--- config.mk ---
export PLATFORM = asap7
export DESIGN_NAME = if_fetch_stage
export DESIGN_NICKNAME = d
export VERILOG_FILES = /design/src/rtl/if_fetch_stage.sv
export SDC_FILE = /design/constraint.sdc
export NUM_CORES = 1
export LEC_CHECK = 0
export BUFFER_PORTS_ARGS = -buffer_cell BUFx2_ASAP7_75t_R
export CAP_MARGIN = 20
export CORE_UTILIZATION = 30
export CORNER = TC
export CTS_CLUSTER_DIAMETER = 20
export DETAILED_ROUTE_END_ITERATION = 10
export PLACE_DENSITY = 0.65
export SLEW_MARGIN = 20
export SYNTH_ARGS = -nofsm -noshare
export SYNTH_HDL_FRONTEND = slang
export SYNTH_SLANG_ARGS = --single-unit
--- constraint.sdc ---
# times in ps, capacitances in fF
create_clock -name clk -period 270 [get_ports clk]
set_input_delay 13.5 -clock clk [delete_from_list [all_inputs] [get_ports clk]]
set_output_delay 13.5 -clock clk [all_outputs]
set_load 2 [all_outputs]
--- src/rtl/if_fetch_stage.sv ---
// if_fetch_stage: PC owner and IF/ID register with stall, redirect/flush, halt and fault (optional perf counters via IF_PERF_CNT_EN)
module if_fetch_stage #(
  parameter logic [15:0] RESET_PC = 16'h0000,
  parameter int IMEM_BYTES = 51,
  parameter logic [15:0] HALT_IR = 16'hFFFF
) (
  input  logic        clk,
  input  logic        rst,
  output logic [15:0] imem_addr,
  input  logic [15:0] imem_ir,
  input  logic        stall,
  input  logic        redirect_valid,
  input  logic [15:0] redirect_pc,
  output logic        ifid_valid,
  output logic [15:0] ifid_ir,
  output logic [15:0] ifid_pc,
  output logic [15:0] ifid_pc_plus2,
  output logic        halted,
  output logic        fetch_fault,
  output logic [15:0] perf_fetch,
  output logic [15:0] perf_stall,
  output logic [15:0] perf_flush
);
  typedef enum logic [1:0] {BOOT, RUN, HALT, FAULT} state_t;
  localparam logic [16:0] LAST = 17'(IMEM_BYTES - 1);
  state_t state, state_n;
  logic [15:0] pc, pc_n;
  logic cap, clr, flt, flush, stl, legal;
  assign imem_addr = pc;
  assign halted = (state == HALT) || (state == FAULT);
  assign legal = ({1'b0, pc} + 17'd1) <= LAST;
  always_comb begin
    state_n = state;
    pc_n = pc;
    cap = 1'b0;
    clr = 1'b0;
    flt = 1'b0;
    flush = 1'b0;
    stl = 1'b0;
    case (state)
      BOOT: state_n = RUN;
      RUN: begin
        if (redirect_valid) begin
          pc_n = {redirect_pc[15:1], 1'b0};
          clr = 1'b1;
          flush = 1'b1;
        end else if (stall) begin
          stl = 1'b1;
        end else if (!legal) begin
          clr = 1'b1;
          flt = 1'b1;
          state_n = FAULT;
        end else begin
          cap = 1'b1;
          pc_n = (imem_ir == HALT_IR) ? pc : pc + 16'd2;
          state_n = (imem_ir == HALT_IR) ? HALT : RUN;
        end
      end
      default: begin
        if (redirect_valid) begin
          pc_n = {redirect_pc[15:1], 1'b0};
          clr = 1'b1;
          flush = 1'b1;
          state_n = RUN;
        end else begin
          clr = !stall;
        end
      end
    endcase
  end
  always_ff @(posedge clk) begin
    if (rst) begin
      state <= BOOT;
      pc <= {RESET_PC[15:1], 1'b0};
      ifid_valid <= 1'b0;
      ifid_ir <= 16'h0;
      ifid_pc <= 16'h0;
      ifid_pc_plus2 <= 16'h0;
      fetch_fault <= 1'b0;
    end else begin
      state <= state_n;
      pc <= pc_n;
      fetch_fault <= fetch_fault | flt;
      if (cap) begin
        ifid_valid <= 1'b1;
        ifid_ir <= imem_ir;
        ifid_pc <= pc;
        ifid_pc_plus2 <= pc + 16'd2;
      end else if (clr) begin
        ifid_valid <= 1'b0;
      end
    end
  end
`ifdef IF_PERF_CNT_EN
  always_ff @(posedge clk) begin
    if (rst) begin
      perf_fetch <= 16'h0;
      perf_stall <= 16'h0;
      perf_flush <= 16'h0;
    end else begin
      perf_fetch <= perf_fetch + 16'(cap && perf_fetch != 16'hFFFF);
      perf_stall <= perf_stall + 16'(stl && perf_stall != 16'hFFFF);
      perf_flush <= perf_flush + 16'(flush && perf_flush != 16'hFFFF);
    end
  end
`else
  assign perf_fetch = 16'h0;
  assign perf_stall = 16'h0;
  assign perf_flush = 16'h0;
`endif
endmodule

# Word-level counts from Yosys, hierarchy flattened
# Index checks and enable logic that the tools add are counted.
[word_totals]
ff_bits = 68
inputBits = 36
output_inout_bits = 115
elab_cells = 54
[op_classes]
add_sub_neg = 2
order_cmp = 1
n_eq_ne = 8
muxes = 25
bitwise_logic = 2
n_reduce_logical = 9
[ops]
columns = ["cell", "count"]
rows = [
  ["two-way mux 16 bit", 5],
  ["case mux 16 bit (2 select lines)", 1],
  ["adder 16 x 1 -> 17 bit (second input constant)", 1],
  ["<= comparator 17 x 6 -> 1 bit (second input constant)", 1],
  ["adder 16 x 2 -> 16 bit (second input constant)", 1],
  ["equality test 16 bit (second input constant)", 1],
  ["two-way mux 1 bit", 12],
  ["two-way mux 2 bit", 5],
  ["!= test 2 bit (second input constant)", 3],
  ["nonzero test 2 bit", 3],
  ["AND reduction 5 bit", 1],
  ["equality test 2 bit (second input constant)", 2],
  ["case mux 2 bit (2 select lines)", 1],
  ["AND reduction 3 bit", 1],
  ["nonzero test 3 bit", 1],
  ["equality test 2 x 1 -> 1 bit (second input constant)", 1],
  ["logical NOT 2 bit", 1],
  ["!= test 2 x 1 -> 1 bit (second input constant)", 1],
  ["case mux 1 bit (2 select lines)", 1],
  ["logical NOT 1 bit", 1],
  ["logical OR 1 bit", 1],
  ["NOT 1 bit", 1],
  ["OR 1 bit", 1],
]

# Longest topological paths before layout
# Gate-level depths: netlist (run 1).
[depth]
ltp_word = 8
ltp_mapped = 8

# Least setup slack after synthesis (run 1)
# OpenSTA, ideal clock, no wires.
[synth_path]
path_kind = "register -> register"
startpoint = "register state[1]"
endpoint = "register ifid_pc[10]"
arrival_time_ps = 254.1
path_slack_ps = -4.4
path_stages_with_launch = 8
synth_period_minus_slack_ps = 274.4
path_cell_list = "DFFHQNx1 INVx3 OR3x1 NOR2x1 NAND2x1 BUFx3 BUFx3 AND3x1"
[synth_between]
elab_chain_cells = 2
[synth_lines]
columns = ["element", "line", "text"]
rows = [
  ["from (decl)", "26", "state_t state, state_n;"],
  ["from (signal assigned)", "81", "state <= state_n;"],
  ["equality test 2 x 1 -> 1 bit", "40", "case (state)"],
  ["two-way mux 1 bit", "40", ""],
  ["to (signal assigned)", "87", "ifid_pc <= pc;"],
  ["to (decl)", "16", "output logic [15:0] ifid_pc,"],
]
# Every way passes these cells.
# A chain may end at the register's enable or synchronous reset.

# Worst setup path after layout (run 1)
[layout_path]
startpoint = "register pc[1], in the netlist imem_addr[1]"
endpoint = "register pc[14], in the netlist imem_addr[14]"
[layout_between]
elab_chain_cells = 6
[layout_lines]
columns = ["element", "line", "text"]
rows = [
  ["from (decl)", "27", "logic [15:0] pc, pc_n;"],
  ["from (signal assigned)", "74", "pc <= {RESET_PC[15:1], 1'b0};"],
  ["from (signal assigned)", "82", "pc <= pc_n;"],
  ["branches (longest 6 deep; another with adder 16 x 1 -> 17 bit)", "--", ""],
]
# Parallel ways; which one is timed is not known. The select of a mux whose other input is x is not followed.

==> results.md, run 1 <==
- # setup viols final: 0
- Via count: about 3700
- Hold Crit Depth: 5
- Setup TNS: 0 ps
- Drt via density: 5.741
- Least-Margin Pin Slew: 75.21 ps
- Clock Skew: 4.214 ps
- GP Congestion: about 0.55
- # IOs: 151
- Peak VDD IR: between 2 and 3 mV
- Util after Layout: 40.44%
- Detail Placement HPWL: roughly 790 um
- Max-Cap Viols: 0
- # rows: 45
- CP Data Required Time: 321 ps
- R2R depth: 7
- Final hold vios: 0
- DRC viols: 0
- Yosys reg bits: 65
- CTS Sinks: 65
- Initial Util: a little under a third
- CP Data Arrival Time: around 310 ps
- Pins Over Slew Limit: 0
- Antenna diodes: 0
- Clock buffer depth: 2
- CTS tree: built
- Root Buffer: BUFx4
- WL M4: between 100 and 150 um
- PortBufs: 98
- GR peak layer: M2
- Status: completed
- Worst path cell trace: BUFx6f > OR3x1 > OR2x2 > OR5x1 > NOR2x1 > AO21x1 > AO32x1
- Commonest non-fill, non-tap cells in the layout: BUFx2, INVx1, DFFHQNx1, TIELOx1, AO21x1
- Clk slew on worst S/H paths: 24 ps
- Global-route usage over all layers: 6.551%
- TritonCTS Buffers: 9
- Grt M4 use: 2.715%
- Number of routed nets with antenna violations: 0
- Worst hold path class: input pin to register
- Nature of the critical path endpoint: register
- Netlist cell types: 29
- Critical hold path startpoint: redirect_pc[4]
- Slowest stage delay, CP: 60 ps
- M2 Use GR: 14.72%
- Die height: around 14 um
- Clk Latency, worst-skew pair: 63 ps
- First-pass GRT wire length: roughly 1700 um
- Die area: between 200 and 250 um2
- Power Dens Cells: 11340 nW/um2
- Worst r2r src: imem_addr[1]
- Largest delay contributor family on the critical path: simple AND/OR/NAND/NOR gates
- Pwr Total: 0.6828 mW
- Core Box Area: 148.9 um2
- Critical path type: register to register
- Most common cell after layout, fill and taps aside: BUFx2
- Synthesized area: around 45 um2
- Depth of the CTS H-tree: 3
- GRT overflow: 0
- RSZ-0062 raised after global routing: no
- Crit share post-route: 97.19%
- Worst r2r dst: imem_addr[14]
- Wire per inst: 1.674 um
- GR Layer Usage M3: 11.88%
- Yosys warns: 1
- Syn Area/Cell: 0.1174 um2
- Worst-path maximum fanout: 7
- Nets: 585
- Area delta synth->final: 32.91%
- Worst slew margin: 76.50%
- Cell count after synthesis: 386
- Minimum clock period: 262.4 ps
- Share of layout cells above drive strength 1: a little over two fifths
- Starting DRC count in detailed routing: 65
- Total Wirelength: 1078 um
- WP buf/inv: 1
- DR WL M3: 468 um
- Slowest CP cell: DFFHQNx1
- M2 wire length: 451 um
- DIE WIDTH: ~14 um
- Vias in the first global route: 3589
- Max frequency: 3811 MHz
- TritonRoute pass-1 iters: 3
- Worst hold endpoint: imem_addr[4]
- CP Launch Type: register
- Largest net degree at the start of global routing: 29
- Worst R2R Setup Slack: between 7 and 8 ps
- Leak pwr: 55.59 nW
- Sequential share of the synthesized area: 41.83%
==> per-stage QoR <==
step / hold WS [ps] / std cells / setup slack (ps) / cell area [um2]
6_report: 4.177 / 644 / 7.585 / 60.23
5_1_grt: 0.7072 / 644 / 0.05798 / 60.23
4_1_cts: 2.264 / 644 / 7.775 / 60.23
3_5_place_dp: 50.72 / 572 / 5.977 / 53.87
3_3_place_gp: 50.54 / 572 / 6.097 / 53.87
2_1_floorplan: 32.74 / 436 / 0.6814 / 47.73
==> timing repair <==
item,4_1_cts,5_1_grt
hold endpoints to repair,40,0
setup buffers,0,0
resized for setup,0,0
hold buffers,56,0
endpoints found under the setup margin,0,0
==> state kept, by name, indices dropped and copies added (netlist names) <==
register	flops
imem_addr	15
fetch_fault	1
ifid_pc	15
ifid_pc_plus2	15
state	2
ifid_valid	1
ifid_ir	16
==> worst min-delay path: stages <==
cell and delay (ps):
BUFx2 15, BUFx2 17, NAND2x1 11, AO21x1 19
OAI22x1 8
==> Yosys cell counts <==
master	n	area, um2
BUFx4	1	0.1021
XNOR2x2	1	0.1604
OR2x2	3	0.2624
OR4x1	3	0.3062
AND4x2	1	0.1166
AOI21x1	13	1.516
BUFx2	64	4.666
OA21x2	4	0.4082
AOI211x1	3	0.5249
AND4x1	5	0.5103
NAND2x1	13	1.137
AND5x1	3	0.3499
OA211x2	29	3.383
BUFx6f	5	0.7290
AO32x1	3	0.3499
AND3x1	31	2.712
INVx1	74	3.237
OR5x1	2	0.2333
OR3x1	9	0.7873
AO21x2	1	0.1021
INVx3	1	0.07290
DFFHQNx1	65	18.95
AO21x1	37	3.237
XOR2x2	1	0.1604
OAI22x1	2	0.2916
NOR2x1	4	0.3499
TIELOx1	1	0.04374
AND2x2	2	0.1750
BUFx3	5	0.4374
==> layer usage <==
| metal | share of wire, % | vias to the layer above |
|---|---|---|
| M4 | 9.7 | 76 |
| M5 | 4.9 | 0 |
| M7 | 0 | - |
| M3 | 43 | 272 |
| M6 | 0 | 0 |
| M1 | - | 1490 |
| M2 | 42 | 1859 |
==> cell type report <==
class | instances | area [um2]
Clock buffer | 11 | 1.560
Clock inverter | 5 | 0.7144
Fill cell | 748 | 88.70
Inverter | 75 | 3.310
Multi-Input combinational cell | 170 | 17.31
Sequential cell | 65 | 18.95
Tap cell | 90 | 2.624
Tie cell | 51 | 2.231
Timing Repair Buffer | 177 | 13.53
==> cell families (layout without fill, tap and decap cells) <==
| group | after synthesis | in the layout | synth area share, % |
|---|---|---|---|
| buffers and inverters | 150 | 268 | 20.40 |
| AOI/OAI and AO/OA | 92 | 92 | 21.65 |
| and+or+nand+nor | 76 | 76 | 15.32 |
| DFF | 65 | 65 | 41.83 |
| xor gates and xnor gates | 2 | 2 | 0.7079 |
| other | 1 | 51 | 0.09653 |
==> power breakdown <==
part	total (mW)	switching (mW)	internal [mW]
Combinational	0.136	0.0733	0.0625
Sequential	0.304	0.00523	0.298
Clock	0.243	0.120	0.123
==> how the worst max path moves through the flow <==
stage                 start                to  slack (ps)  cells past startpoint
2_1_floorplan  imem_addr[1]      imem_addr[4]         0.7                      8
3_3_place_gp   imem_addr[2]      imem_addr[1]           6                      6
3_5_place_dp   imem_addr[2]  ifid_pc_plus2[4]           6                      7
4_1_cts        imem_addr[1]     imem_addr[14]           8                      7
5_1_grt            state[1]  ifid_pc_plus2[4]        0.06                      6
6_report       imem_addr[1]     imem_addr[14]           8                      7
(Power assumes the default switching activity.)
==> run 2: changes to the inputs <==
--- a/config.mk
+++ b/config.mk
@@ -5,13 +5,14 @@
 export SDC_FILE = /design/constraint.sdc
 export NUM_CORES = 1
 export LEC_CHECK = 0
+export ABC_AREA = 1
 export BUFFER_PORTS_ARGS = -buffer_cell BUFx2_ASAP7_75t_R
 export CAP_MARGIN = 20
 export CORE_UTILIZATION = 30
 export CORNER = TC
 export CTS_CLUSTER_DIAMETER = 20
 export DETAILED_ROUTE_END_ITERATION = 10
-export PLACE_DENSITY = 0.65
+export PLACE_DENSITY = 0.64
 export SLEW_MARGIN = 20
 export SYNTH_ARGS = -nofsm -noshare
 export SYNTH_HDL_FRONTEND = slang
==> constraint.sdc (replaced) <==
# times in ps, capacitances in fF
create_clock -name clk -period 270 [get_ports clk]
set_input_delay 0 -clock clk [delete_from_list [all_inputs] [get_ports clk]]
set_output_delay 0 -clock clk [all_outputs]
set_load 2 [all_outputs]
==> results.md, run 2 <==
- # rows: 49
- TritonRoute pass-1 iters: 3
- Crit share post-route: 98.05%
- Cell count after synthesis: 471
- M2 Use GR: 12.62%
- Most common cell after layout, fill and taps aside: BUFx2
- RSZ-0062 raised after global routing: yes
- Util after Layout: between 40% and 50%
- Syn Area/Cell: 0.1153 um2
- Core Box Area: approximately 180 um2
- Global-route usage over all layers: under 10%
- Status: completed
- Initial Util: 30.66%
- Area delta synth->final: 30.62%
- CP Data Arrival Time: 315 ps
- Final hold vios: 0
- Nature of the critical path endpoint: register
- Peak VDD IR: 3.243 mV
- Antenna diodes: 0
- Pins Over Slew Limit: 0
- CP Launch Type: register
- Largest net degree at the start of global routing: 35
- Worst-path maximum fanout: 6
- GR peak layer: M2
- Vias in the first global route: 4225
- Synth top area share: a little over a third
- Minimum clock period: 264.7 ps
- Detail Placement HPWL: around 910 um
- Clock buffer depth: 2
- Clock Skew: 4.273 ps
- Least-Margin Pin Slew: 118.1 ps
- Die area: 238.9 um2
- CTS tree: built
- # IOs: 151
- Sequential share of the synthesized area: between 30% and 40%
- Starting DRC count in detailed routing: 38
- Number of flip-flops in the largest register: 16
- Netlist cell types: 27
- Most frequent cells after synthesis: INVx1, DFFHQNx1, BUFx2, NOR2x1, AND3x1
- Wire per inst: 1.543 um
- Max frequency: 3778 MHz
- Main synth FF type: DFFHQNx1
- Via count: between 4000 and 5000
- GR Layer Usage M3: 11.93%
- Biggest area consumer among synthesized cells: DFFHQNx1
- Worst slew margin: 63.08%
- DRC viols: 0
- Yosys reg bits: 65
- Total Wirelength: 1173 um
- Grt M4 use: 1.858%
- Register with the most flip-flops: ifid_ir
- Power Dens Cells: roughly 11000 nW/um2
- Number of routed nets with antenna violations: 0
- Die height: roughly 15 um
- Commonest non-fill, non-tap cells in the layout: BUFx2, INVx1, DFFHQNx1, NOR2x1, TIELOx1
- Dpl cell area: 63.42 um2
- Leak pwr: 64.38 nW
- GRT overflow: 0
- GP Congestion: 0.5428
- Clk slew on worst S/H paths: 22 ps
- Pwr Total: 0.7696 mW
- Root Buffer: BUFx4
- Nets: 693
- # setup viols final: 0
- PortBufs: 98
- Critical path type: register to register
- Final Cell Area: 70.96 um2
- DIE WIDTH: 15.46 um
- Synth area leaders: DFFHQNx1, NOR2x1, BUFx2, AND3x1, NOR2x2
- Worst hold path class: input pin to register
- Drt via density: 5.392
- Clk Latency, worst-skew pair: 62 ps
- CTS Sinks: between 60 and 70
- Share of layout cells above drive strength 1: 45.62%
- Max-Cap Viols: 0
- Yosys warns: 1
- Synthesized area: about 54 um2
- Worst R2R Setup Slack: 5 ps
- First-pass GRT wire length: ~1900 um
- Async set-reset flop share out of synthesis: 0%
- TritonCTS Buffers: 9
- Most common cell in the netlist: INVx1
- Depth of the CTS H-tree: 3
- CP Data Required Time: about 320 ps
==> run 2: kinds of logic after synthesis <==
group	after synthesis	synth area share (%)
buf+inv	148	16.91
simple gates	191	34.68
other cells	1	0.08052
xor+xnor	5	1.476
flops	65	34.89
compound gates	61	11.97
==> run 2: critical path: stages (launching register included) <==
cell	delay, ps
DFFHQNx1	60
NAND2x1	24
INVx1	13
NAND2x1	15
NOR2x1	17
NAND2x2	22
OAI21x1	19
NAND2x2	26
BUFx6f	26
OAI21x1	14
NOR2x2	13
==> run 2: report_power, final <==
group	leakage (nW)	total [mW]	switching [mW]	internal, mW
Clock	2.51	0.234	0.102	0.132
Sequential	14.3	0.313	0.0117	0.301
Combinational	47.5	0.223	0.127	0.0958
Total	64.4	0.770	0.241	0.529
==> run 2: final timing paths <==
| kind | cells after the start | end | start |
|---|---|---|---|
| max | 10 | imem_addr[10] | imem_addr[15] |
| min | 5 | ifid_ir[10] | imem_ir[10] |
| max reg2reg | 10 | imem_addr[10] | imem_addr[15] |
| min reg2reg | 2 | ifid_pc_plus2[12] | ifid_pc_plus2[12] |
==> run 2: what timing repair did <==
| action | 4_1_cts | 5_1_grt |
|---|---|---|
| hold buffers | 68 | 0 |
| setup endpoints to repair | 0 | 26 |
| resized for setup | 0 | 7 |
| setup buffers | 0 | 4 |
| endpoints found under the hold margin | 34 | 0 |
==> run 2: stage by stage <==
step / std cells / setup TNS [ps] / setup WS (ps) / hold WS, ps
3_5_place_dp: 672 / 0 / 1.091 / 29.25
6_report: 760 / 0 / 5.277 / 9.391
4_1_cts: 756 / 0 / 2.473 / 6.101
2_1_floorplan: 521 / -28.81 / -4.283 / 9.233
5_1_grt: 760 / -62.40 / -7.907 / 5.286
3_3_place_gp: 672 / 0 / 6.622 / 29.48
==> run 2: final cells by class <==
type | count | area [um2]
Multi-Input combinational cell | 257 | 26.20
Clock buffer | 16 | 1.954
Tie cell | 51 | 2.231
Inverter | 77 | 3.572
Tap cell | 98 | 2.858
Sequential cell | 65 | 18.95
Timing Repair Buffer | 196 | 15.19
Fill cell | 919 | 106.2
==> run 2: metal layers <==
layer  vias to the layer above  wire [um]
M5                           0         94
M4                         100         90
M2                        2074        447
M3                         215        539
M6                           0          0
M1                        1709          -
M7                           -          0
==> run 3: changes to the inputs <==
--- a/config.mk
+++ b/config.mk
@@ -8,11 +8,12 @@
 export ABC_AREA = 1
 export BUFFER_PORTS_ARGS = -buffer_cell BUFx2_ASAP7_75t_R
 export CAP_MARGIN = 20
-export CORE_UTILIZATION = 30
+export CORE_UTILIZATION = 47
 export CORNER = TC
+export CTS_BUF_LIST = BUFx8_ASAP7_75t_R BUFx16f_ASAP7_75t_R
 export CTS_CLUSTER_DIAMETER = 20
 export DETAILED_ROUTE_END_ITERATION = 10
-export PLACE_DENSITY = 0.64
+export PLACE_DENSITY = 0.87
 export SLEW_MARGIN = 20
 export SYNTH_ARGS = -nofsm -noshare
 export SYNTH_HDL_FRONTEND = slang
==> constraint.sdc (replaced) <==
# times in ps, capacitances in fF
create_clock -name clk -period 270 [get_ports clk]
set_input_delay 0 -clock clk [delete_from_list [all_inputs] [get_ports clk]]
set_output_delay 0 -clock clk [all_outputs]
set_load 1 [all_outputs]
==> results.md, run 3 (synthesis results as in run 2) <==
- Status: completed
- Peak VDD IR: 5.781 mV
- Least-Margin Pin Slew: 86.27 ps
- Worst slew margin: 73.04%
- Die area: 162.6 um2
- PortBufs: 98
- Area delta synth->final: 24.77%
- Largest net degree at the start of global routing: 27
- Clk slew on worst S/H paths: between 10 and 15 ps
- Nature of the critical path endpoint: register
- CP Launch Type: register
- Final hold vios: 0
- Wire per inst: 1.554 um
- DIE WIDTH: 12.75 um
- Worst path cell trace: NAND2x1 > INVx1 > NAND2x1 > NOR2x1 > NAND2x2 > OAI21x1 > NAND2x2 > BUFx3 > OAI21x1 > NOR2x2
- Depth of the CTS H-tree: 3
- TritonRoute pass-1 iters: 4
- Share of layout cells above drive strength 1: 41.87%
- Most common cell after layout, fill and taps aside: BUFx2
- Leak pwr: 61.74 nW
- Nets: 653
- GP Congestion: between 0.5 and 0.6
- GRT overflow: 0
- Commonest non-fill, non-tap cells in the layout: BUFx2, INVx1, DFFHQNx1, NOR2x1, TIELOx1
- Slowest CP cell: DFFHQNx1
- Drt via density: about 5.6
- Multi-input logic area: ~26 um2
- Total Wirelength: between 1000 and 1500 um
- Clk Latency, worst-skew pair: between 50 and 60 ps
- Sequential standard cell area: 18.95 um2
- Core Box Area: roughly 110 um2
- Minimum clock period: 260.4 ps
- Global-route usage over all layers: 8.272%
- # IOs: roughly 150
- Starting DRC count in detailed routing: just over 80
- CP Data Arrival Time: 300 ps
- Die height: 12.75 um
- # setup viols final: 0
- Via count: just under 4000
- CP Data Required Time: 310 ps
- Max-Cap Viols: 0
- Initial Util: around half
- Vias in the first global route: 4000
- Setup TNS: 0 ps
- Hold WS: about 0.63 ps
- Antenna diodes: 0
- DRC viols: 0
- CTS Sinks: 65
- Dpl cell area: about 63 um2
- # rows: 39
- Number of routed nets with antenna violations: 0
- First-pass GRT wire length: 1760 um
- Register with the most flip-flops: ifid_ir
- Power Dens Cells: 11730 nW/um2
- Detail Placement HPWL: 840.9 um
- Final Cell Area: 67.78 um2
- Root Buffer: BUFx8
- Slowest stage delay, CP: 56 ps
- WP buf/inv: 2
- Worst hold path class: input pin to register
- Worst-path maximum fanout: 6
- Clock Skew: 2.839 ps
- Max frequency: just under 4000 MHz
- FILL cells: 575
- Critical path type: register to register
- Crit share post-route: 96.43%
- Util after Layout: 60.20%
- Number of flip-flops in the largest register: 16
- CTS tree: built
- Clock buffer depth: 2
- Largest delay contributor family on the critical path: simple AND/OR/NAND/NOR gates
- Pins Over Slew Limit: 0
- TritonCTS Buffers: 9
run 3: changes by cell type in the layout (fill, tap and decap cells not counted), sizes merged:
cell / delta
INV: +2
BUF: -43
run 3: power breakdown:
| group | switching [mW] | internal, mW |
|---|---|---|
| registers | 0.0125 | 0.304 |
| logic | 0.114 | 0.0850 |
| clock network | 0.104 | 0.176 |
| total | 0.230 | 0.565 |
run 3: worst register-to-register path, stage delays in order, from the launching register on:
cell and delay, ps:
DFFHQNx1 56, NAND2x1 23, INVx1 16, NAND2x1 17
NOR2x1 17, NAND2x2 21, OAI21x1 21, NAND2x2 20
BUFx3 29, OAI21x1 17, NOR2x2 12
run 3: cell type report:
| class | count | area share (%) |
|---|---|---|
| Clock inverter | 2 | 0.1506 |
| Tap cell | 78 | 3.356 |
| Multi-Input combinational cell | 257 | 38.59 |
| Timing Repair Buffer | 156 | 17.83 |
| Inverter | 77 | 5.248 |
| Clock buffer | 13 | 3.571 |
| Sequential cell | 65 | 27.96 |
| Tie cell | 51 | 3.291 |
run 3: timing repair:
action / in CTS / in global routing
endpoints found under the setup margin: 0 / 33
setup buffers: 0 / 1
hold buffers: 33 / 0
endpoints found under the hold margin: 31 / 0
gates resized for setup: 0 / 3
run 3: metal layers:
layer	wire length, um	vias to the layer above	GRT usage (%)	part of all wire (%)
M7	0	-	0	0
M6	0	0	0	0
M5	73	0	3.913	6.7
M4	131	95	4.081	12
M3	503	266	16.27	46
M2	377	1924	16.47	35
M1	-	1628	-	-
run 3: path summary, 6_finish.rpt:
path	startpoint	slack (ps)	cells after the start	endpoint
setup / recovery	imem_addr[10]	10	10	imem_addr[12]
hold / removal	redirect_valid	0.6	4	state[1]
setup reg to reg	imem_addr[10]	10	10	imem_addr[12]
hold reg to reg	ifid_pc_plus2[6]	60	2	ifid_pc_plus2[6]
run 3: stage by stage:
stage	total power, mW	setup slack [ps]	std cells
after detailed placement	0.5139	-2.789	650
after floorplan	0.4845	-2.359	521
after CTS	0.7961	0.2473	698
after global placement	0.5110	5.298	650
final	0.7951	9.639	699
after global routing	0.8181	-0.3673	699
